File: src/rtl/core_rdout_pkg.sv
// Shared sizing for the read-out buffer: counter/pointer widths and depth check.
// Used by core_rdout_buf and core_rdout_fifo (optional CORE_RDOUT_BYPASS_EN lives in the top).
package core_rdout_pkg;

    localparam int unsigned FIFODPT_DEF = 4;
    localparam int unsigned BITFIFO_DEF = 2;

    function automatic int unsigned cnt_w(input int unsigned bitfifo);
        return bitfifo + 1;
    endfunction

    function automatic int unsigned ptr_w(input int unsigned bitfifo);
        return bitfifo;
    endfunction

    typedef logic [cnt_w(BITFIFO_DEF)-1:0] cnt_t;
    typedef logic [ptr_w(BITFIFO_DEF)-1:0] ptr_t;

    function automatic bit fifo_cfg_ok(
        input int unsigned dpt,
        input int unsigned bitfifo
    );
        return (dpt >= 2) && (dpt == (32'd1 << bitfifo));
    endfunction

endpackage

File: src/rtl/core_rdout_fifo.sv
// Single-port-pair synchronous FIFO; a pop in the same cycle frees room for a push.
// Pushes into a full FIFO without a pop are ignored (the caller flags them).
module core_rdout_fifo
    import core_rdout_pkg::*;
#(
    parameter int WIDTH   = 32,
    parameter int FIFODPT = FIFODPT_DEF,
    parameter int BITFIFO = BITFIFO_DEF
) (
    input  logic             clk,
    input  logic             rst,
    input  logic             push,
    input  logic [WIDTH-1:0] din,
    input  logic             pop,
    output logic             full,
    output logic             empty,
    output logic [WIDTH-1:0] head
);

    localparam int CW = cnt_w(BITFIFO);
    localparam int PW = ptr_w(BITFIFO);
    localparam logic [CW-1:0] DPT = CW'(FIFODPT);

    logic [WIDTH-1:0] mem [FIFODPT];
    logic [PW-1:0]    wptr;
    logic [PW-1:0]    rptr;
    logic [CW-1:0]    occ;
    logic             do_push;
    logic             do_pop;

    assign full    = (occ == DPT);
    assign empty   = (occ == '0);
    assign head    = mem[rptr];
    assign do_pop  = pop & ~empty;
    assign do_push = push & (~full | do_pop);

    always_ff @(posedge clk) begin
        if (do_push) mem[wptr] <= din;
    end

    // Pointers are power-of-two wide, so wrap comes for free.
    always_ff @(posedge clk or posedge rst) begin
        if (rst) begin
            wptr <= '0;
            rptr <= '0;
            occ  <= '0;
        end else begin
            if (do_push) wptr <= wptr + 1'b1;
            if (do_pop)  rptr <= rptr + 1'b1;
            occ <= occ + CW'(do_push) - CW'(do_pop);
        end
    end

endmodule

File: src/rtl/core_rdout_buf.sv
// Credit-based read-out buffer between requesters and a fixed-latency core read path.
// Define CORE_RDOUT_BYPASS_EN for zero-latency forwarding into an empty FIFO.
module core_rdout_buf
    import core_rdout_pkg::*;
#(
    parameter int WIDTH   = 32,
    parameter int NUMRDPT = 2,
    parameter int BITADDR = 13,
    parameter int FIFODPT = FIFODPT_DEF,
    parameter int BITFIFO = BITFIFO_DEF
) (
    input  logic                           clk,
    input  logic                           rst,
    input  logic [2*NUMRDPT-1:0]           rqst_read,
    input  logic [2*NUMRDPT*BITADDR-1:0]   rqst_rdaddr,
    output logic [2*NUMRDPT-1:0]           rqst_rdy,
    output logic [2*NUMRDPT-1:0]           vread,
    output logic [2*NUMRDPT*BITADDR-1:0]   vrdaddr,
    input  logic [2*NUMRDPT-1:0]           vread_vld,
    input  logic [2*NUMRDPT*WIDTH-1:0]     vdout,
    output logic [2*NUMRDPT-1:0]           rd_vld,
    output logic [2*NUMRDPT*WIDTH-1:0]     rd_dout,
    input  logic [2*NUMRDPT-1:0]           rd_rdy,
    output logic [2*NUMRDPT-1:0]           rd_err
);

    localparam int P  = 2 * NUMRDPT;
    localparam int CW = cnt_w(BITFIFO);
    localparam logic [CW-1:0] DPT = CW'(FIFODPT);

    if (!fifo_cfg_ok(FIFODPT, BITFIFO)) begin : g_cfg_err
        $error("core_rdout_buf: FIFODPT must be 2**BITFIFO and >= 2");
    end

    assign vrdaddr = rqst_rdaddr;

    for (genvar p = 0; p < P; p++) begin : g_port
        logic [CW-1:0]    cnt;
        logic             err;
        logic             full;
        logic             empty;
        logic [WIDTH-1:0] head;
        logic [WIDTH-1:0] data;
        logic             unsol;
        logic             push_ok;
        logic             byp;
        logic             vld;
        logic             pop;
        logic             f_push;
        logic             f_pop;

        assign rqst_rdy[p] = (cnt < DPT);
        assign vread[p]    = rqst_read[p] & rqst_rdy[p] & ~rst;
        assign unsol       = vread_vld[p] & (cnt == '0);
        assign push_ok     = vread_vld[p] & ~unsol;

`ifdef CORE_RDOUT_BYPASS_EN
        assign byp  = push_ok & empty;
        assign data = empty ? vdout[p*WIDTH +: WIDTH] : head;
`else
        assign byp  = 1'b0;
        assign data = head;
`endif

        assign vld    = ~empty | byp;
        assign pop    = vld & rd_rdy[p];
        assign f_pop  = rd_rdy[p] & ~empty;
        assign f_push = push_ok & ~(byp & rd_rdy[p]);

        assign rd_vld[p]                 = vld;
        assign rd_dout[p*WIDTH +: WIDTH] = vld ? data : '0;
        assign rd_err[p]                 = err;

        core_rdout_fifo #(
            .WIDTH   (WIDTH),
            .FIFODPT (FIFODPT),
            .BITFIFO (BITFIFO)
        ) u_fifo (
            .clk   (clk),
            .rst   (rst),
            .push  (f_push),
            .din   (vdout[p*WIDTH +: WIDTH]),
            .pop   (f_pop),
            .full  (full),
            .empty (empty),
            .head  (head)
        );

        // cnt tracks reads in flight plus entries held for the consumer.
        always_ff @(posedge clk or posedge rst) begin
            if (rst) begin
                cnt <= '0;
                err <= 1'b0;
            end else begin
                unique case ({vread[p], pop})
                    2'b10:   cnt <= cnt + 1'b1;
                    2'b01:   cnt <= cnt - 1'b1;
                    default: cnt <= cnt;
                endcase
                err <= err | unsol | (push_ok & full & ~f_pop);
            end
        end
    end

endmodule

File: config.mk
export PLATFORM = asap7
export DESIGN_NAME = core_rdout_buf
export DESIGN_NICKNAME = d
export VERILOG_FILES = /design/src/rtl/core_rdout_pkg.sv /design/src/rtl/core_rdout_fifo.sv /design/src/rtl/core_rdout_buf.sv
export SDC_FILE = /design/constraint.sdc
export NUM_CORES = 1
export LEC_CHECK = 0
export BUFFER_PORTS_ARGS = -buffer_cell BUFx2_ASAP7_75t_R
export CAP_MARGIN = 20
export CORE_MARGIN = 1.2
export CORE_UTILIZATION = 40
export CORNER = WC
export CTS_CLUSTER_SIZE = 25
export DETAILED_ROUTE_END_ITERATION = 8
export PLACE_DENSITY = 0.64
export SLEW_MARGIN = 25
export SYNTH_ARGS = -nofsm -noshare
export SYNTH_HDL_FRONTEND = slang
export SYNTH_SLANG_ARGS = --single-unit
File: constraint.sdc
# times in ps, capacitances in fF
create_clock -name clk -period 1530 [get_ports clk]
set_input_delay 76.5 -clock clk [delete_from_list [all_inputs] [get_ports clk]]
set_output_delay 76.5 -clock clk [all_outputs]
set_load 1 [all_outputs]
File: asap7_excerpts/config.mk
# From asap7/config.mk (excerpt)
# The design's config.mk overrides what is set with ?=.
export DONT_USE_CELLS          = *x1p*_ASAP7* *xp*_ASAP7*
export DONT_USE_CELLS          += SDF* ICG*
export PLACE_DENSITY ?= 0.60
export MIN_ROUTING_LAYER       ?= M2
export MIN_CLK_ROUTING_LAYER   ?= M4
export MAX_ROUTING_LAYER       ?= M7
File: asap7_excerpts/tech.lef
# From asap7/lef/asap7_tech_1x_201209.lef (excerpt)
LAYER M2
  TYPE ROUTING ;
  DIRECTION HORIZONTAL ;
  WIDTH 0.018 ;
  PITCH 0.045 0.036 ;
END M2
LAYER M3
  TYPE ROUTING ;
  DIRECTION VERTICAL ;
  PITCH 0.036 ;
  WIDTH 0.018 ;
END M3
LAYER M4
  TYPE ROUTING ;
  DIRECTION HORIZONTAL ;
  PITCH 0.048 ;
  WIDTH 0.024 ;
END M4
LAYER M5
  TYPE ROUTING ;
  DIRECTION VERTICAL ;
  PITCH 0.048 ;
  WIDTH 0.024 ;
END M5
LAYER M6
  TYPE ROUTING ;
  DIRECTION HORIZONTAL ;
  PITCH 0.064 ;
  WIDTH 0.032 ;
END M6
LAYER M7
  TYPE ROUTING ;
  DIRECTION VERTICAL ;
  PITCH 0.064 ;
  WIDTH 0.032 ;
  TYPE ROUTING ;
  DIRECTION VERTICAL ;
END M7
# From asap7/lef/asap7sc7p5t_28_R_1x_220121a.lef (excerpt)
SITE asap7sc7p5t
  CLASS CORE ;
  SIZE 0.054 BY 0.270 ;
END asap7sc7p5t
File: asap7_excerpts/setRC.tcl
# From asap7/setRC.tcl (excerpt)
# kohm/um and fF/um, for estimates until the routed wires are extracted.
set_layer_rc -layer M2 -resistance 4.62311E-02 -capacitance 1.84542E-01
set_layer_rc -layer M3 -resistance 3.63251E-02 -capacitance 1.53955E-01
set_layer_rc -layer M4 -resistance 2.03083E-02 -capacitance 1.89434E-01
set_layer_rc -layer M5 -resistance 1.93005E-02 -capacitance 1.71593E-01
set_layer_rc -layer M6 -resistance 1.18619E-02 -capacitance 1.76146E-01
set_layer_rc -layer M7 -resistance 1.25311E-02 -capacitance 1.47030E-01
set_wire_rc -signal -resistance 3.23151E-02 -capacitance 1.73323E-01
set_wire_rc -clock -resistance 5.13971E-02 -capacitance 1.44549E-01
File: asap7_excerpts/cells.lib
/* An excerpt, not the whole library; the values are those that the flow read. Cells: for some kinds
   of gate, the type with the most total area after synthesis (run 1). It also covers part of the
   worst setup path after synthesis (run 1). Delay tables are given for some arcs of that path.
   Further tables are examples, with their first few index points only. All files have the units and
   conditions of the first. Everything else is left out. */
/* asap7/lib/NLDM/asap7sc7p5t_AO_RVT_SS_nldm_211120.lib.gz */
library (asap7sc7p5t_AO_RVT_SS_nldm_211120) {
  delay_model : table_lookup;
  capacitive_load_unit (1,ff);
  leakage_power_unit : "1pW";
  time_unit : "1ps";
  voltage_unit : "1V";
  input_threshold_pct_fall : 50;
  input_threshold_pct_rise : 50;
  nom_temperature : 100;
  nom_voltage : 0.63;
  output_threshold_pct_fall : 50;
  output_threshold_pct_rise : 50;
  slew_lower_threshold_pct_fall : 10;
  slew_lower_threshold_pct_rise : 10;
  slew_upper_threshold_pct_fall : 90;
  slew_upper_threshold_pct_rise : 90;
  operating_conditions (PVT_0P63V_100C) {
    process : 1;
    temperature : 100;
    voltage : 0.63;
  }
  cell (AO21x1_ASAP7_75t_R) {
    area : 0.08748;
    leakage_power () {
      value : 1595.57;
    }
    pin (Y) {
      direction : output;
      function : "(A1 * A2) + (B)";
      max_capacitance : 46.08;
    }
    pin (A1) {
      direction : input;
      capacitance : 0.514506;
    }
    pin (A2) {
      direction : input;
      capacitance : 0.528252;
    }
    pin (B) {
      direction : input;
      capacitance : 0.529141;
    }
  }
}
/* asap7/lib/NLDM/asap7sc7p5t_INVBUF_RVT_SS_nldm_220122.lib.gz */
library (asap7sc7p5t_INVBUF_RVT_SS_nldm_211120) {
  lu_table_template (delay_template_7x7_x1) {
    variable_1 : input_net_transition;
    variable_2 : total_output_net_capacitance;
  }
  cell (BUFx2_ASAP7_75t_R) {
    area : 0.0729;
    pin (Y) {
      direction : output;
      function : "A";
      max_capacitance : 92.16;
      timing () {
        related_pin : "A";
        timing_sense : positive_unate;
        timing_type : combinational;
        cell_rise (delay_template_7x7_x1) {
          index_1 ("5, 10, 20, 40, 80, 160, 320");
          index_2 ("1.44, 2.88, 5.76, 11.52, 23.04, 46.08, 92.16");
          values ( \
            "24.4071, 29.7048, 39.3654, 58.0474, 95.0163, 168.819, 316.285", \
            "26.3042, 31.6256, 41.1868, 59.9505, 96.839, 170.67, 318.201", \
            "29.897, 35.1704, 44.8399, 63.53, 100.531, 174.337, 321.807", \
            "36.702, 41.9959, 51.6744, 70.2806, 107.291, 181.112, 328.579", \
            "46.8935, 52.3365, 62.1418, 80.8792, 117.768, 191.583, 339.081", \
            "60.9308, 66.7068, 76.5867, 95.437, 132.318, 205.994, 353.48", \
            "79.8397, 86.3696, 96.8407, 115.442, 152.355, 226.391, 373.977" \
          );
        }
      }
    }
    pin (A) {
      direction : input;
      capacitance : 0.5065;
    }
  }
  cell (INVx1_ASAP7_75t_R) {
    area : 0.04374;
    pin (Y) {
      direction : output;
      function : "!A";
      max_capacitance : 46.08;
      timing () {
        related_pin : "A";
        timing_sense : negative_unate;
        timing_type : combinational;
        cell_rise (delay_template_7x7_x1) {
          index_1 ("5, 10, 20, 40, 80, 160, 320");
          index_2 ("0.72, 1.44, 2.88, 5.76, 11.52, 23.04, 46.08");
          values ( \
            "9.93603, 14.6233, 23.8787, 42.3144, 79.1168, 152.711, 299.817", \
            "11.7055, 16.4251, 25.6911, 44.1006, 80.8881, 154.471, 301.598", \
            "15.21, 20.0288, 29.3156, 47.7034, 84.4857, 158.116, 305.027", \
            "20.1677, 26.8262, 36.9058, 55.3468, 92.0173, 165.379, 312.396", \
            "26.7299, 36.0015, 49.924, 70.5385, 107.323, 180.453, 327.172", \
            "35.0102, 47.861, 67.3146, 96.2208, 137.845, 211.234, 357.597", \
            "45.5214, 63.2034, 89.6068, 130.32, 188.379, 272.288, 419.513" \
          );
        }
      }
    }
    pin (A) {
      direction : input;
      capacitance : 0.578766;
    }
  }
}
/* asap7/lib/NLDM/asap7sc7p5t_SEQ_RVT_SS_nldm_220123.lib */
library (asap7sc7p5t_SEQ_RVT_SS_nldm_220123) {
  power_lut_template (passive_power_template_7x1) {
    variable_1 : input_transition_time;
  }
  cell (DFFHQNx1_ASAP7_75t_R) {
    area : 0.2916;
    leakage_power () {
      value : 3148.24;
    }
    pin (QN) {
      direction : output;
      function : "IQN";
      max_capacitance : 46.08;
    }
    pin (CLK) {
      direction : input;
      capacitance : 0.446638;
      internal_power () {
        when : "(!D * !QN)";
        fall_power (passive_power_template_7x1) {
          index_1 ("5, 10, 20");
          values ( \
            "0.451302, 0.449199, 0.445102" \
          );
        }
      }
    }
    pin (D) {
      direction : input;
      capacitance : 0.524726;
    }
    ff (IQN,IQNN) {
      clocked_on : "CLK";
      next_state : "!D";
    }
  }
}
/* asap7/lib/NLDM/asap7sc7p5t_SIMPLE_RVT_SS_nldm_211120.lib.gz */
library (asap7sc7p5t_SIMPLE_RVT_SS_nldm_211120) {
  lu_table_template (delay_template_7x7_x1) {
    variable_1 : input_net_transition;
    variable_2 : total_output_net_capacitance;
  }
  power_lut_template (power_template_7x7_x1) {
    variable_1 : input_transition_time;
    variable_2 : total_output_net_capacitance;
  }
  cell (NOR2x1_ASAP7_75t_R) {
    area : 0.08748;
    leakage_power () {
      value : 1352.53;
    }
    pin (Y) {
      direction : output;
      function : "(!A * !B)";
      max_capacitance : 46.08;
      timing () {
        related_pin : "B";
        timing_sense : negative_unate;
        timing_type : combinational;
        cell_fall (delay_template_7x7_x1) {
          index_1 ("5, 10, 20, 40, 80, 160, 320");
          index_2 ("0.72, 1.44, 2.88, 5.76, 11.52, 23.04, 46.08");
          values ( \
            "10.1934, 13.9223, 20.9734, 34.9962, 62.8774, 118.555, 229.875", \
            "11.8605, 15.5936, 22.746, 36.7519, 64.6009, 120.45, 231.687", \
            "15.4593, 19.281, 26.4083, 40.5106, 68.3756, 124.102, 235.211", \
            "20.5977, 25.8017, 33.9297, 48.0459, 75.9674, 131.651, 242.712", \
            "27.8939, 35.2207, 46.3748, 63.4005, 91.3216, 146.939, 257.706", \
            "38.4387, 48.4326, 64.1508, 87.6635, 122.453, 178.686, 287.481", \
            "53.7454, 67.3051, 89.0294, 120.683, 169.392, 239.551, 352.34" \
          );
        }
      }
      internal_power () {
        related_pin : "B";
        rise_power (power_template_7x7_x1) {
          index_1 ("5, 10");
          index_2 ("0.72, 1.44");
          values ( \
            "0.179063, 0.181669", \
            "0.174262, 0.177388" \
          );
        }
      }
    }
    pin (A) {
      direction : input;
      capacitance : 0.940205;
    }
    pin (B) {
      direction : input;
      capacitance : 0.955654;
    }
  }
}
Cells and area after synthesis (run 1), for the excerpt's cell types
{"cell": "DFFHQNx1", "n": 512, "area_um2": 149.299}
{"cell": "NOR2x1", "n": 523, "area_um2": 45.752}
{"cell": "AO21x1", "n": 420, "area_um2": 36.742}
{"cell": "BUFx2", "n": 186, "area_um2": 13.559}
{"cell": "INVx1", "n": 299, "area_um2": 13.078}
{"cell": "other types (29)", "n": 1001, "area_um2": 122.049}
{"cell": "total", "n": 2941, "area_um2": 380.480}

Cell delays on the worst setup path before layout (run 1)
OpenSTA, ideal clock, no wires.
{"block": "synth_launch", "path_type": "input port to flip-flop", "port_arrival_ps": 76.5}
{"cell": "INVx1", "arc": "A to Y", "edge_in_out": "fall to rise", "input_slew_ps": 0.0, "fanout": 48, "load_cap_fF": 33.02, "arc_delay_ps": 214.7, "out_arrival_ps": 291.2}
{"cell": "AND3x1", "arc": "B to Y", "edge_in_out": "rise to rise", "input_slew_ps": 469.3, "fanout": 1, "load_cap_fF": 0.51, "arc_delay_ps": 91.2, "out_arrival_ps": 382.3}
{"cell": "BUFx2", "arc": "A to Y", "edge_in_out": "rise to rise", "input_slew_ps": 29.1, "fanout": 5, "load_cap_fF": 3.84, "arc_delay_ps": 41.5, "out_arrival_ps": 423.8}
{"cell": "NOR2x1", "arc": "B to Y", "edge_in_out": "rise to fall", "input_slew_ps": 33.2, "fanout": 2, "load_cap_fF": 0.96, "arc_delay_ps": 20.4, "out_arrival_ps": 444.2}
{"cell": "AO32x1", "arc": "A3 to Y", "edge_in_out": "fall to fall", "input_slew_ps": 32.8, "fanout": 1, "load_cap_fF": 0.77, "arc_delay_ps": 52.1, "out_arrival_ps": 496.3}
{"cell": "XNOR2x2", "arc": "B to Y", "edge_in_out": "fall to rise", "input_slew_ps": 19.8, "fanout": 1, "load_cap_fF": 0.53, "arc_delay_ps": 43.4, "out_arrival_ps": 539.7}
{"block": "synth_capture", "t_arrival_ps": 539.7, "t_required_ps": 1495.3, "path_slack_ps": 955.5}

==> metrics, run 1 <==
Port Buffer Count=285; deepest level of the CTS H-tree=2; length of the first detailed-routing pass in iterations=4; P&R area growth vs syn=9.60%; clk sink count=556; global placer's final weighted congestion=0.539; maximum buffer depth of the clock tree=3; final setup violating endpoints=0; number of placed instances, taps included=3326; crit path launch type=register; Fmax achieved=1340 MHz; number of unique standard cell types used by synthesis=34; number of nets in the layout=3435; number of buffers added for setup after CTS=0; area share of the leading cell type in the synthesized netlist=0.392; aggregate global routing overflow=0; Total Neg Setup Slack=0 ps; Cell Area, Synth=380 um^2; total of flip-flops plus latches after synthesis=556; Worst Setup Slack, final=784 ps; CTS tree=built; class of the tightest hold or removal check=input port to register; multi-input logic area=174 um^2; CP Launch Point=g_port[3].u_fifo.rptr[1]$_DFFE_PP0P_; maximum number of pins on one net before global-route repair=83; total power per unit cell area=4930 nW/um^2; root buffer selected by CTS=BUFx8; Syn. warnings=1; dominant cell type by area after synthesis=DFFHQNx1; register area share after synthesis=0.436; fin crit share=0.488; Layout Skew=14.2 ps; WP data required=1454 ps; count of cells resized by post-cts repair=0; Final min period=746 ps; fill count=4687; start point of the worst min-delay path=vread_vld[1]; setup repair after global routing missed its margin=false; count of routing violations after the opening detailed-route iteration=586; top fanout value on the critical path=33; share of cells above drive strength 1=0.339; total number of vias=24146; die area=1100 um^2; Std-Cell Core Area=939 um^2; post-cts hold buffer count=138; number of vias per cell=6.81; row cnt=113; most frequent cell after synthesis=NOR2x1; Initial Util=0.405; mean post-synth cell area=0.129 um^2; FF+latch area=166 um^2; Final Slew Violations=0; flip-flop cell with the highest count after synthesis=DFFHQNx1; post-detailed-placement half-perimeter wirelength=4610 um; number of global-route vias before repair=21539; final antenna-violating net count=0; type of the setup path with the least slack=register to output port; aggregate global-route resource usage=0.0759; Design Power=2.06 mW; first-pass GRT wire length=11200 um; number of standard cells in the final layout excluding fillers=3544; ranking of synthesized cells by area=DFFHQNx1 39%, NOR2x1 12%, AO21x1 9.7%, OA211x2 7.9%, NAND2x1 6.0%; worst slew slack as a fraction of its limit=0.270; proportion of register bits with asynchronous set or reset after synthesis=0.0791; Horiz. Die Dim=33.2 um; number of cells produced by synthesis=2941; Static Leakage=4590 nW; chip height=33.2 um; Reg-to-Reg Start=g_port[2].cnt[0]$_DFFE_PP0P_; aggregate routed wire length=7180 um; antenna cell count=0; clock buffers created by TritonCTS=34; drc violations=0; max-cap violations=0; most common library cells after synthesis=523 x NOR2x1, 512 x DFFHQNx1, 420 x AO21x1; capturing element type of the critical path=output port; CTS clock-pin slew for the worst setup and hold paths=23 ps; status=complete, no violations; number of placed I/O pins=390; final hold vios=0; transition time at the pin with the least slew margin=234 ps; endpoint arrival time on the critical path=670 ps; Setup Slack @ Placement=875 ps; source-to-sink clock delay at the later pin of the worst-skew pair=134 ps; maximum vdd ir drop=0.00161 V; wire length per cell after detailed routing=2.03 um
[cell type report]
class / count / share of cell area
clock inverter: 6 / 0.00129
timing repair buffer: 492 / 0.0966
multi-input combinational: 1811 / 0.417
sequential: 556 / 0.398
tap: 283 / 0.0198
inverter: 299 / 0.0314
clock buffer: 53 / 0.0313
tie: 44 / 0.00462
[logic make-up after synthesis]
family	share of synthesized area
AO/OA/AOI/OAI	0.244
other	0.000115
adder cells (fa/ha/maj)	0.00161
buffers and inverters	0.107
AND/OR/NAND/NOR	0.195
flip-flops	0.436
XOR/XNOR	0.0160
[stage by stage]
stage,hold slack (ps),cell area [um^2],util
after CTS,0.0532,413,0.439
after global routing,0.0942,417,0.444
after floorplan,77.5,382,-
after global placement,82.0,387,0.413
after detailed placement,82.8,389,0.414
final,8.09,417,0.444
[where the power goes]
part | switching (mW) | internal (mW) | total (mW) | leakage, nW
Combinational | 0.426 | 0.573 | 1.00 | 2640
Sequential | 0.131 | 0.665 | 0.798 | 1660
Clock | 0.117 | 0.139 | 0.257 | 285
Total | 0.675 | 1.38 | 2.06 | 4590
[final timing paths]
| check | depth (start not counted) | end | slack (ps) |
|---|---|---|---|
| setup / recovery | 6 | rd_dout[119] | 784 |
| hold / removal | 3 | g_port[1].err$_DFF_PP0_ | 8 |
| setup reg to reg | 8 | g_port[2].u_fifo.mem[0][23]$_DFFE_PP_ | 869 |
| hold reg to reg | 1 | g_port[2].err$_DFF_PP0_ | 83 |
| max in group asynchronous | 5 | g_port[2].u_fifo.rptr[1]$_DFFE_PP0P_ | 1328 |
| min in group asynchronous | 4 | g_port[3].cnt[0]$_DFFE_PP0P_ | 31 |
[cell usage in the layout (no fill, tap or decap), types with 9 or more instances in the layout]
master and n:
AND3x1 28, AO21x1 420, AO21x2 104, BUFx16f 34, BUFx2 452, BUFx4f 9
BUFx5 14, DFFASRHQNx1 44, DFFHQNx1 512, INVx1 298, NAND2x1 262, NOR2x1 523
OA211x2 257, OA21x2 133, TIEHIx1 44, XNOR2x2 34
[registers in the layout, indices dropped and copies added (netlist names)]
signal	count
g_port.u_fifo.occ	12
g_port.u_fifo.mem	512
g_port.cnt	12
g_port.err	4
g_port.u_fifo.wptr	8
g_port.u_fifo.rptr	8
[per-layer routing]
metal	routed length [um]	global-route usage
M3	3200	0.143
M6	2	0.000555
M7	0	0
M5	262	0.0186
M2	3140	0.188
M4	584	0.0223
[worst max-delay path, cell delays in order (launching register included)]
cell and delay, ps:
DFFASRHQNx1 80, BUFx2 100, INVx1 102, BUFx2 93, OA211x2 82, OA21x2 40, BUFx2 33
No activity file was read; power rests on OpenSTA's default activity.
==> run 2, diff against run 1 <==
- PLACE_DENSITY: 0.64 -> 0.66
- clock period: 1530 -> 657 ps (I/O delays scaled with it)
==> run 2 against run 1 <==
Worst setup slack got worse by 710 ps. Clock-buffer cell count is 5 lower. Cell count increased by 11%. Total power up 140%. Sequential cell count unchanged. First-iteration DRC count shrank 14%. Global-route usage up 0.50 points. Cell area increased by 6.8%. Sequential power grew 130%. Hold slack improved by 1.7 ps. Utilization increased by 3.0 points. Critical path depth down 2. Critical endpoint is now rd_dout[87].
==> metrics, run 2 (same netlist as run 1, synthesis figures left out) <==
status=complete, no violations; global placer's final weighted congestion=0.540 (+0.19%); CTS clock-pin slew for the worst setup and hold paths=22 ps (about the same); root buffer selected by CTS=BUFx8; aggregate global-route resource usage=0.0809 (+0.00497); total number of vias=26192 (+8.5%); start point of the worst min-delay path=vread_vld[2]; Layout Skew=11.7 ps (-2.56 ps); drc violations=0 (unchanged); final antenna-violating net count=0 (unchanged); CTS tree=built; Initial Util=0.405 (unchanged); count of routing violations after the opening detailed-route iteration=504 (-14%); length of the first detailed-routing pass in iterations=4 (unchanged); row cnt=113 (unchanged); fraction of the core area covered by cells at the end of the flow=0.474 (+0.0302); Fmax achieved=1700 MHz; source-to-sink clock delay at the later pin of the worst-skew pair=132 ps (-2 ps); most frequent standard cell in the layout excluding fill and tap cells=BUFx2; die area=1100 um^2 (unchanged); capturing element type of the critical path=output port; type of the setup path with the least slack=register to output port; post-detailed-placement half-perimeter wirelength=4730 um (+2.5%); post-place instance area=390 um^2 (+0.16%); multi-input logic area=174 um^2 (unchanged); maximum vdd ir drop=0.00390 V (+140%); first-pass GRT wire length=12000 um (+7.5%); FF+latch area=166 um^2 (unchanged); Internal Pwr Total=3.30 mW (+140%); share of cells above drive strength 1=0.411 (+0.0719); Combinational Power Share=0.497 (+0.010); antenna cell count=0 (unchanged); Reg-to-Reg Start=g_port[2].cnt[0]$_DFFE_PP0P_; Sw Share=0.329 (+0.00119); Setup Slack @ Placement=120 ps (-754 ps); endpoint arrival time on the critical path=554 ps (-116 ps); fill count=4697 (+0.21%); area of all placed cells without fillers=445 um^2 (+6.8%); aggregate global routing overflow=0 (unchanged); aggregate routed wire length=7600 um (+5.8%); setup repair after global routing missed its margin=false; Endpoint, Worst Hold=g_port[2].u_fifo.occ[1]$_DFF_PP0_; clk sink count=556 (unchanged); WP data required=624 ps (-829 ps); maximum buffer depth of the clock tree=3 (unchanged); wire length per cell after detailed routing=1.93 um (-4.9%); count of cells resized by post-cts repair=0 (unchanged); total power per unit cell area=11100 nW/um^2 (+120%); capture instance of the worst register-to-register path=g_port[2].u_fifo.mem[2][23]$_DFFE_PP_; share of power burned in the clock network=0.125 (about the same); fin crit share=0.893; number of nets in the layout=3833 (+12%); top fanout value on the critical path=33 (unchanged); number of placed I/O pins=390 (unchanged); DR WL M3=3490 um (+9.3%); transition time at the pin with the least slew margin=238 ps (+4.55 ps); P&R area growth vs syn=17.0%; number of global-route vias before repair=23955 (+11%); Port Buffer Count=285 (unchanged); max-cap violations=0 (unchanged); register containing the most flip-flops in the final layout=g_port.u_fifo.mem; fraction of power consumed by sequential logic=0.378 (-0.010); Hold Worst Slack=9.80 ps (+1.71 ps); chip height=33.2 um (unchanged); class of the tightest hold or removal check=input port to register; number of cells on the worst hold path=5 (+2); Horiz. Die Dim=33.2 um (unchanged); number of placed instances, taps included=3335 (+0.27%); number of standard cells in the final layout excluding fillers=3942 (+11%); routed wire length on M4=688 um (+18%); Design Power=4.93 mW (+140%); number of vias per cell=6.64 (-2.5%); Final Slew Violations=0 (unchanged); worst slew slack as a fraction of its limit=0.256 (-0.0142); clock buffers created by TritonCTS=35 (+2.9%); deepest level of the CTS H-tree=2 (unchanged); count of cells along the worst register-to-register path=7 (-1); registers with the most flip-flops=g_port.u_fifo.mem: 512 flops, g_port.cnt: 12 flops, g_port.u_fifo.occ: 12 flops; final setup violating endpoints=0 (unchanged); Final min period=587 ps; Worst Setup Slack, final=70.3 ps (-713 ps); flip-flop count of the largest register after layout=512 (unchanged); crit path launch type=register; M2 layer wirelength in the final routing=3160 um (+0.67%); Static Leakage=4940 nW (+7.6%); Total Neg Setup Slack=0 ps (unchanged); net switching power=1.62 mW (+140%); final hold vios=0 (unchanged); maximum number of pins on one net before global-route repair=93 (+12%); Std-Cell Core Area=939 um^2 (unchanged); most frequent cells in the layout=853 x BUFx2, 523 x NOR2x1, 512 x DFFHQNx1; register-to-register setup slack=110 ps (-759 ps); top sig layer=M6
run 2: cell count changes in the layout (fill, tap and decap cells not counted), sizes merged:
cell | previous run | this run
BUF | 545 | 937
CKINVDC | 0 | 2
INV | 305 | 309
run 2: critical path, cell delays in order, from the launching register on:
cell         delay, ps
DFFASRHQNx1        136
NAND3x1             59
BUFx2              122
OA21x2              67
BUFx2               32
run 2: final cells by class:
cell class / instances / share of cell area
tie cells: 44 / 0.00432
inverters: 299 / 0.0294
flip-flops and latches: 556 / 0.373
well taps: 283 / 0.0185
clock inverters: 12 / 0.00340
multi-input cells: 1811 / 0.390
clock buffers: 48 / 0.0292
repair buffers: 889 / 0.152
run 2: repair_timing:
action / 4_1_cts / 5_1_grt
setup buffers: 0 / 0
hold buffers: 537 / 0
endpoints found under the hold margin: 561 / 0
run 2: worst max path at each step:
| stage | from | end | cells after the start |
|---|---|---|---|
| 2_1_floorplan | rst | g_port[2].cnt[2]$_DFFE_PP0P_ | 6 |
| 3_3_place_gp | g_port[0].u_fifo.occ[1]$_DFF_PP0_ | g_port[0].u_fifo.mem[2][25]$_DFFE_PP_ | 6 |
| 3_5_place_dp | g_port[0].u_fifo.occ[1]$_DFF_PP0_ | g_port[0].u_fifo.mem[2][28]$_DFFE_PP_ | 6 |
| 4_1_cts | g_port[2].u_fifo.occ[1]$_DFF_PP0_ | rd_dout[87] | 4 |
| 5_1_grt | g_port[2].u_fifo.occ[1]$_DFF_PP0_ | rd_dout[87] | 4 |
| 6_report | g_port[2].u_fifo.occ[1]$_DFF_PP0_ | rd_dout[87] | 4 |
run 2: layer usage:
metal | vias up | GRT usage
M7 | - | 0
M6 | 0 | 0.000666
M5 | 26 | 0.0171
M4 | 288 | 0.0225
M3 | 1106 | 0.160
M2 | 13920 | 0.195
M1 | 10852 | -
run 2: power groups by stage:
stage,registers [mW],clock network [mW],logic (mW)
final,1.86,0.617,2.45
after floorplan,1.86,0,1.97
after global routing,1.89,0.650,2.60
after global placement,1.89,0,2.28
after CTS,1.87,0.626,2.45
after detailed placement,1.89,0,2.29
==> run 3, diff against run 2 <==
- CAP_MARGIN: 20 -> not set
- MAX_ROUTING_LAYER: not set -> M5
==> run 3 against run 2 <==
Via count is 0.66% lower. Clock power hardly changed. Worst setup slack worse by 4.1 ps. Cell area is 0.14% higher. Global-route usage is 2.5 points higher. Fmax is 0.70% lower. Utilization is 0.067 points higher. Clock-buffer cell count is 4 higher. Critical path type unchanged.
==> metrics, run 3 (same netlist as run 1, synthesis figures left out) <==
Design Power=4.95 mW (+0.24%); Worst Setup Slack, final=66.1 ps (-4.12 ps); max-cap violations=0 (unchanged); flip-flop count of the largest register after layout=512 (unchanged); register containing the most flip-flops in the final layout=g_port.u_fifo.mem; P&R area growth vs syn=17.2%; fraction of the core area covered by cells at the end of the flow=0.475 (+0.000668); CTS tree=built; global placer's final weighted congestion=0.574 (+6.3%); crit path launch type=register; count of routing violations after the opening detailed-route iteration=569 (+13%); maximum buffer depth of the clock tree=3 (unchanged); Layout Skew=11.9 ps (+0.259 ps); maximum number of pins on one net before global-route repair=94 (+1.1%); top fanout value on the critical path=33 (unchanged); most frequent cells in the layout=851 x BUFx2, 523 x NOR2x1, 512 x DFFHQNx1; number of vias per cell=6.59 (-0.77%); worst path cell trace=NAND3x1 > BUFx2 > OA21x2 > BUFx2; aggregate global-route resource usage=0.106 (+0.0250); CTS clock-pin slew for the worst setup and hold paths=25 ps (+2 ps); capturing element type of the critical path=output port; share of cells above drive strength 1=0.411 (about the same); post-place instance area=390 um^2 (+0.13%); Total Neg Setup Slack=0 ps (unchanged); Final Slew Violations=0 (unchanged); clk sink count=556 (unchanged); transition time at the pin with the least slew margin=233 ps (-4.78 ps); row cnt=113 (unchanged); aggregate routed wire length=7620 um (+0.29%); total number of vias=26018 (-0.66%); deepest level of the CTS H-tree=2 (unchanged); worst slew slack as a fraction of its limit=0.271 (+0.0149); maximum vdd ir drop=0.00388 V (-0.65%); most frequent standard cell in the layout excluding fill and tap cells=BUFx2; Fmax achieved=1690 MHz (-0.70%); Final min period=591 ps (+4.12 ps); WP data required=624 ps (about the same); Top delay family on crit path=buffers and inverters; Bufs and invs on worst path=2 (unchanged); source-to-sink clock delay at the later pin of the worst-skew pair=131 ps (about the same); status=complete, no violations; area of all placed cells without fillers=446 um^2 (+0.14%); critical path's largest stage delay=136 ps (about the same); Port Buffer Count=285 (unchanged); number of global-route vias before repair=24297 (+1.4%); final setup violating endpoints=0 (unchanged); number of buffers added for setup after CTS=0 (unchanged); class of the tightest hold or removal check=input port to register; Std-Cell Core Area=939 um^2 (unchanged); fin crit share=0.899 (+0.00627); Horiz. Die Dim=33.2 um (unchanged); root buffer selected by CTS=BUFx8; Initial Util=0.405 (unchanged); post-detailed-placement half-perimeter wirelength=4780 um (+1.1%); Static Leakage=4950 nW (+0.34%); number of placed I/O pins=390 (unchanged); aggregate global routing overflow=0 (unchanged); wire length per cell after detailed routing=1.93 um (+0.19%); library cell contributing the largest single delay on the critical path=DFFASRHQNx1; type of the setup path with the least slack=register to output port; cell seen most often among critical-path stages=BUFx2; Setup Slack @ Placement=125 ps (+4.41 ps); final antenna-violating net count=0 (unchanged); number of nets in the layout=3835 (+0.052%); final hold vios=0 (unchanged); registers with the most flip-flops=g_port.u_fifo.mem: 512 flops, g_port.cnt: 12 flops, g_port.u_fifo.occ: 12 flops; clock buffers created by TritonCTS=34 (-2.9%); endpoint arrival time on the critical path=558 ps (+4 ps); setup repair after global routing missed its margin=false; chip height=33.2 um (unchanged); length of the first detailed-routing pass in iterations=4 (unchanged); total power per unit cell area=11100 nW/um^2 (+0.10%); drc violations=0 (unchanged); antenna cell count=0 (unchanged); die area=1100 um^2 (unchanged); first-pass GRT wire length=12100 um (+0.66%)
-- run 3: cell count changes in the layout (fill, tap and decap cells not counted), sizes merged --
cell     before  now
BUF         937  944
CKINVDC       2    1
INV         309  307
-- run 3: cell type report --
cell class | count | area (um^2)
Multi-Input combinational cell | 1811 | 174
Sequential cell | 556 | 166
Fill cell | 4657 | 493
Tie cell | 44 | 1.92
Timing Repair Buffer | 892 | 68.4
Inverter | 299 | 13.1
Clock inverter | 9 | 1.01
Clock buffer | 52 | 13.4
Tap cell | 283 | 8.25
-- run 3: through the flow --
stage | std cells | hold slack [ps]
finish | 3946 | 10.3
global route | 3946 | 5.54
CTS | 3938 | 4.40
detailed placement | 3339 | 65.7
global placement | 3334 | 65.7
floorplan | 2984 | 37.5
-- run 3: routing by layer --
layer	part of all wire	routed length (um)	global-route usage	vias up
M4	0.085	651	0.0229	310
M5	0.031	234	0.0171	0
M6	0	0	-	0
M1	-	-	-	10858
M3	0.47	3550	0.163	999
M2	0.42	3190	0.194	13851
M7	0	0	-	-
-- run 3: worst paths after layout --
path / slack [ps] / startpoint / endpoint / cells after the start
setup / recovery: 66 / g_port[2].u_fifo.occ[1]$_DFF_PP0_ / rd_dout[86] / 4
hold / removal: 10 / rd_rdy[1] / g_port[1].u_fifo.rptr[0]$_DFFE_PP0P_ / 4
setup reg to reg: 92 / g_port[0].u_fifo.occ[1]$_DFF_PP0_ / g_port[0].u_fifo.mem[0][9]$_DFFE_PP_ / 7
hold reg to reg: 107 / g_port[0].u_fifo.mem[1][19]$_DFFE_PP_ / g_port[0].u_fifo.mem[1][19]$_DFFE_PP_ / 2
max in group asynchronous: 536 / rst / g_port[0].cnt[0]$_DFFE_PP0P_ / 5
min in group asynchronous: 45 / rst / g_port[1].u_fifo.wptr[0]$_DFFE_PP0P_ / 5
-- run 3: power breakdown --
group	leakage (nW)	internal, mW	switching [mW]	total [mW]
clock network	299	0.337	0.281	0.619
logic	2990	1.43	1.03	2.46
registers	1660	1.55	0.312	1.86
total	4950	3.32	1.62	4.95
-- run 3: worst reg2reg max path, delay by kind of cell (launching register included) --
family,cells,stage delay (ps)
AND/OR/NAND/NOR,3,210
AO/OA/AOI/OAI,2,95
flip-flops,1,121
buffers and inverters,2,129
-- run 3: timing repair --
action,in CTS,in global routing
gates resized for setup,0,0
endpoints found under the hold margin,562,0
hold buffers,538,0
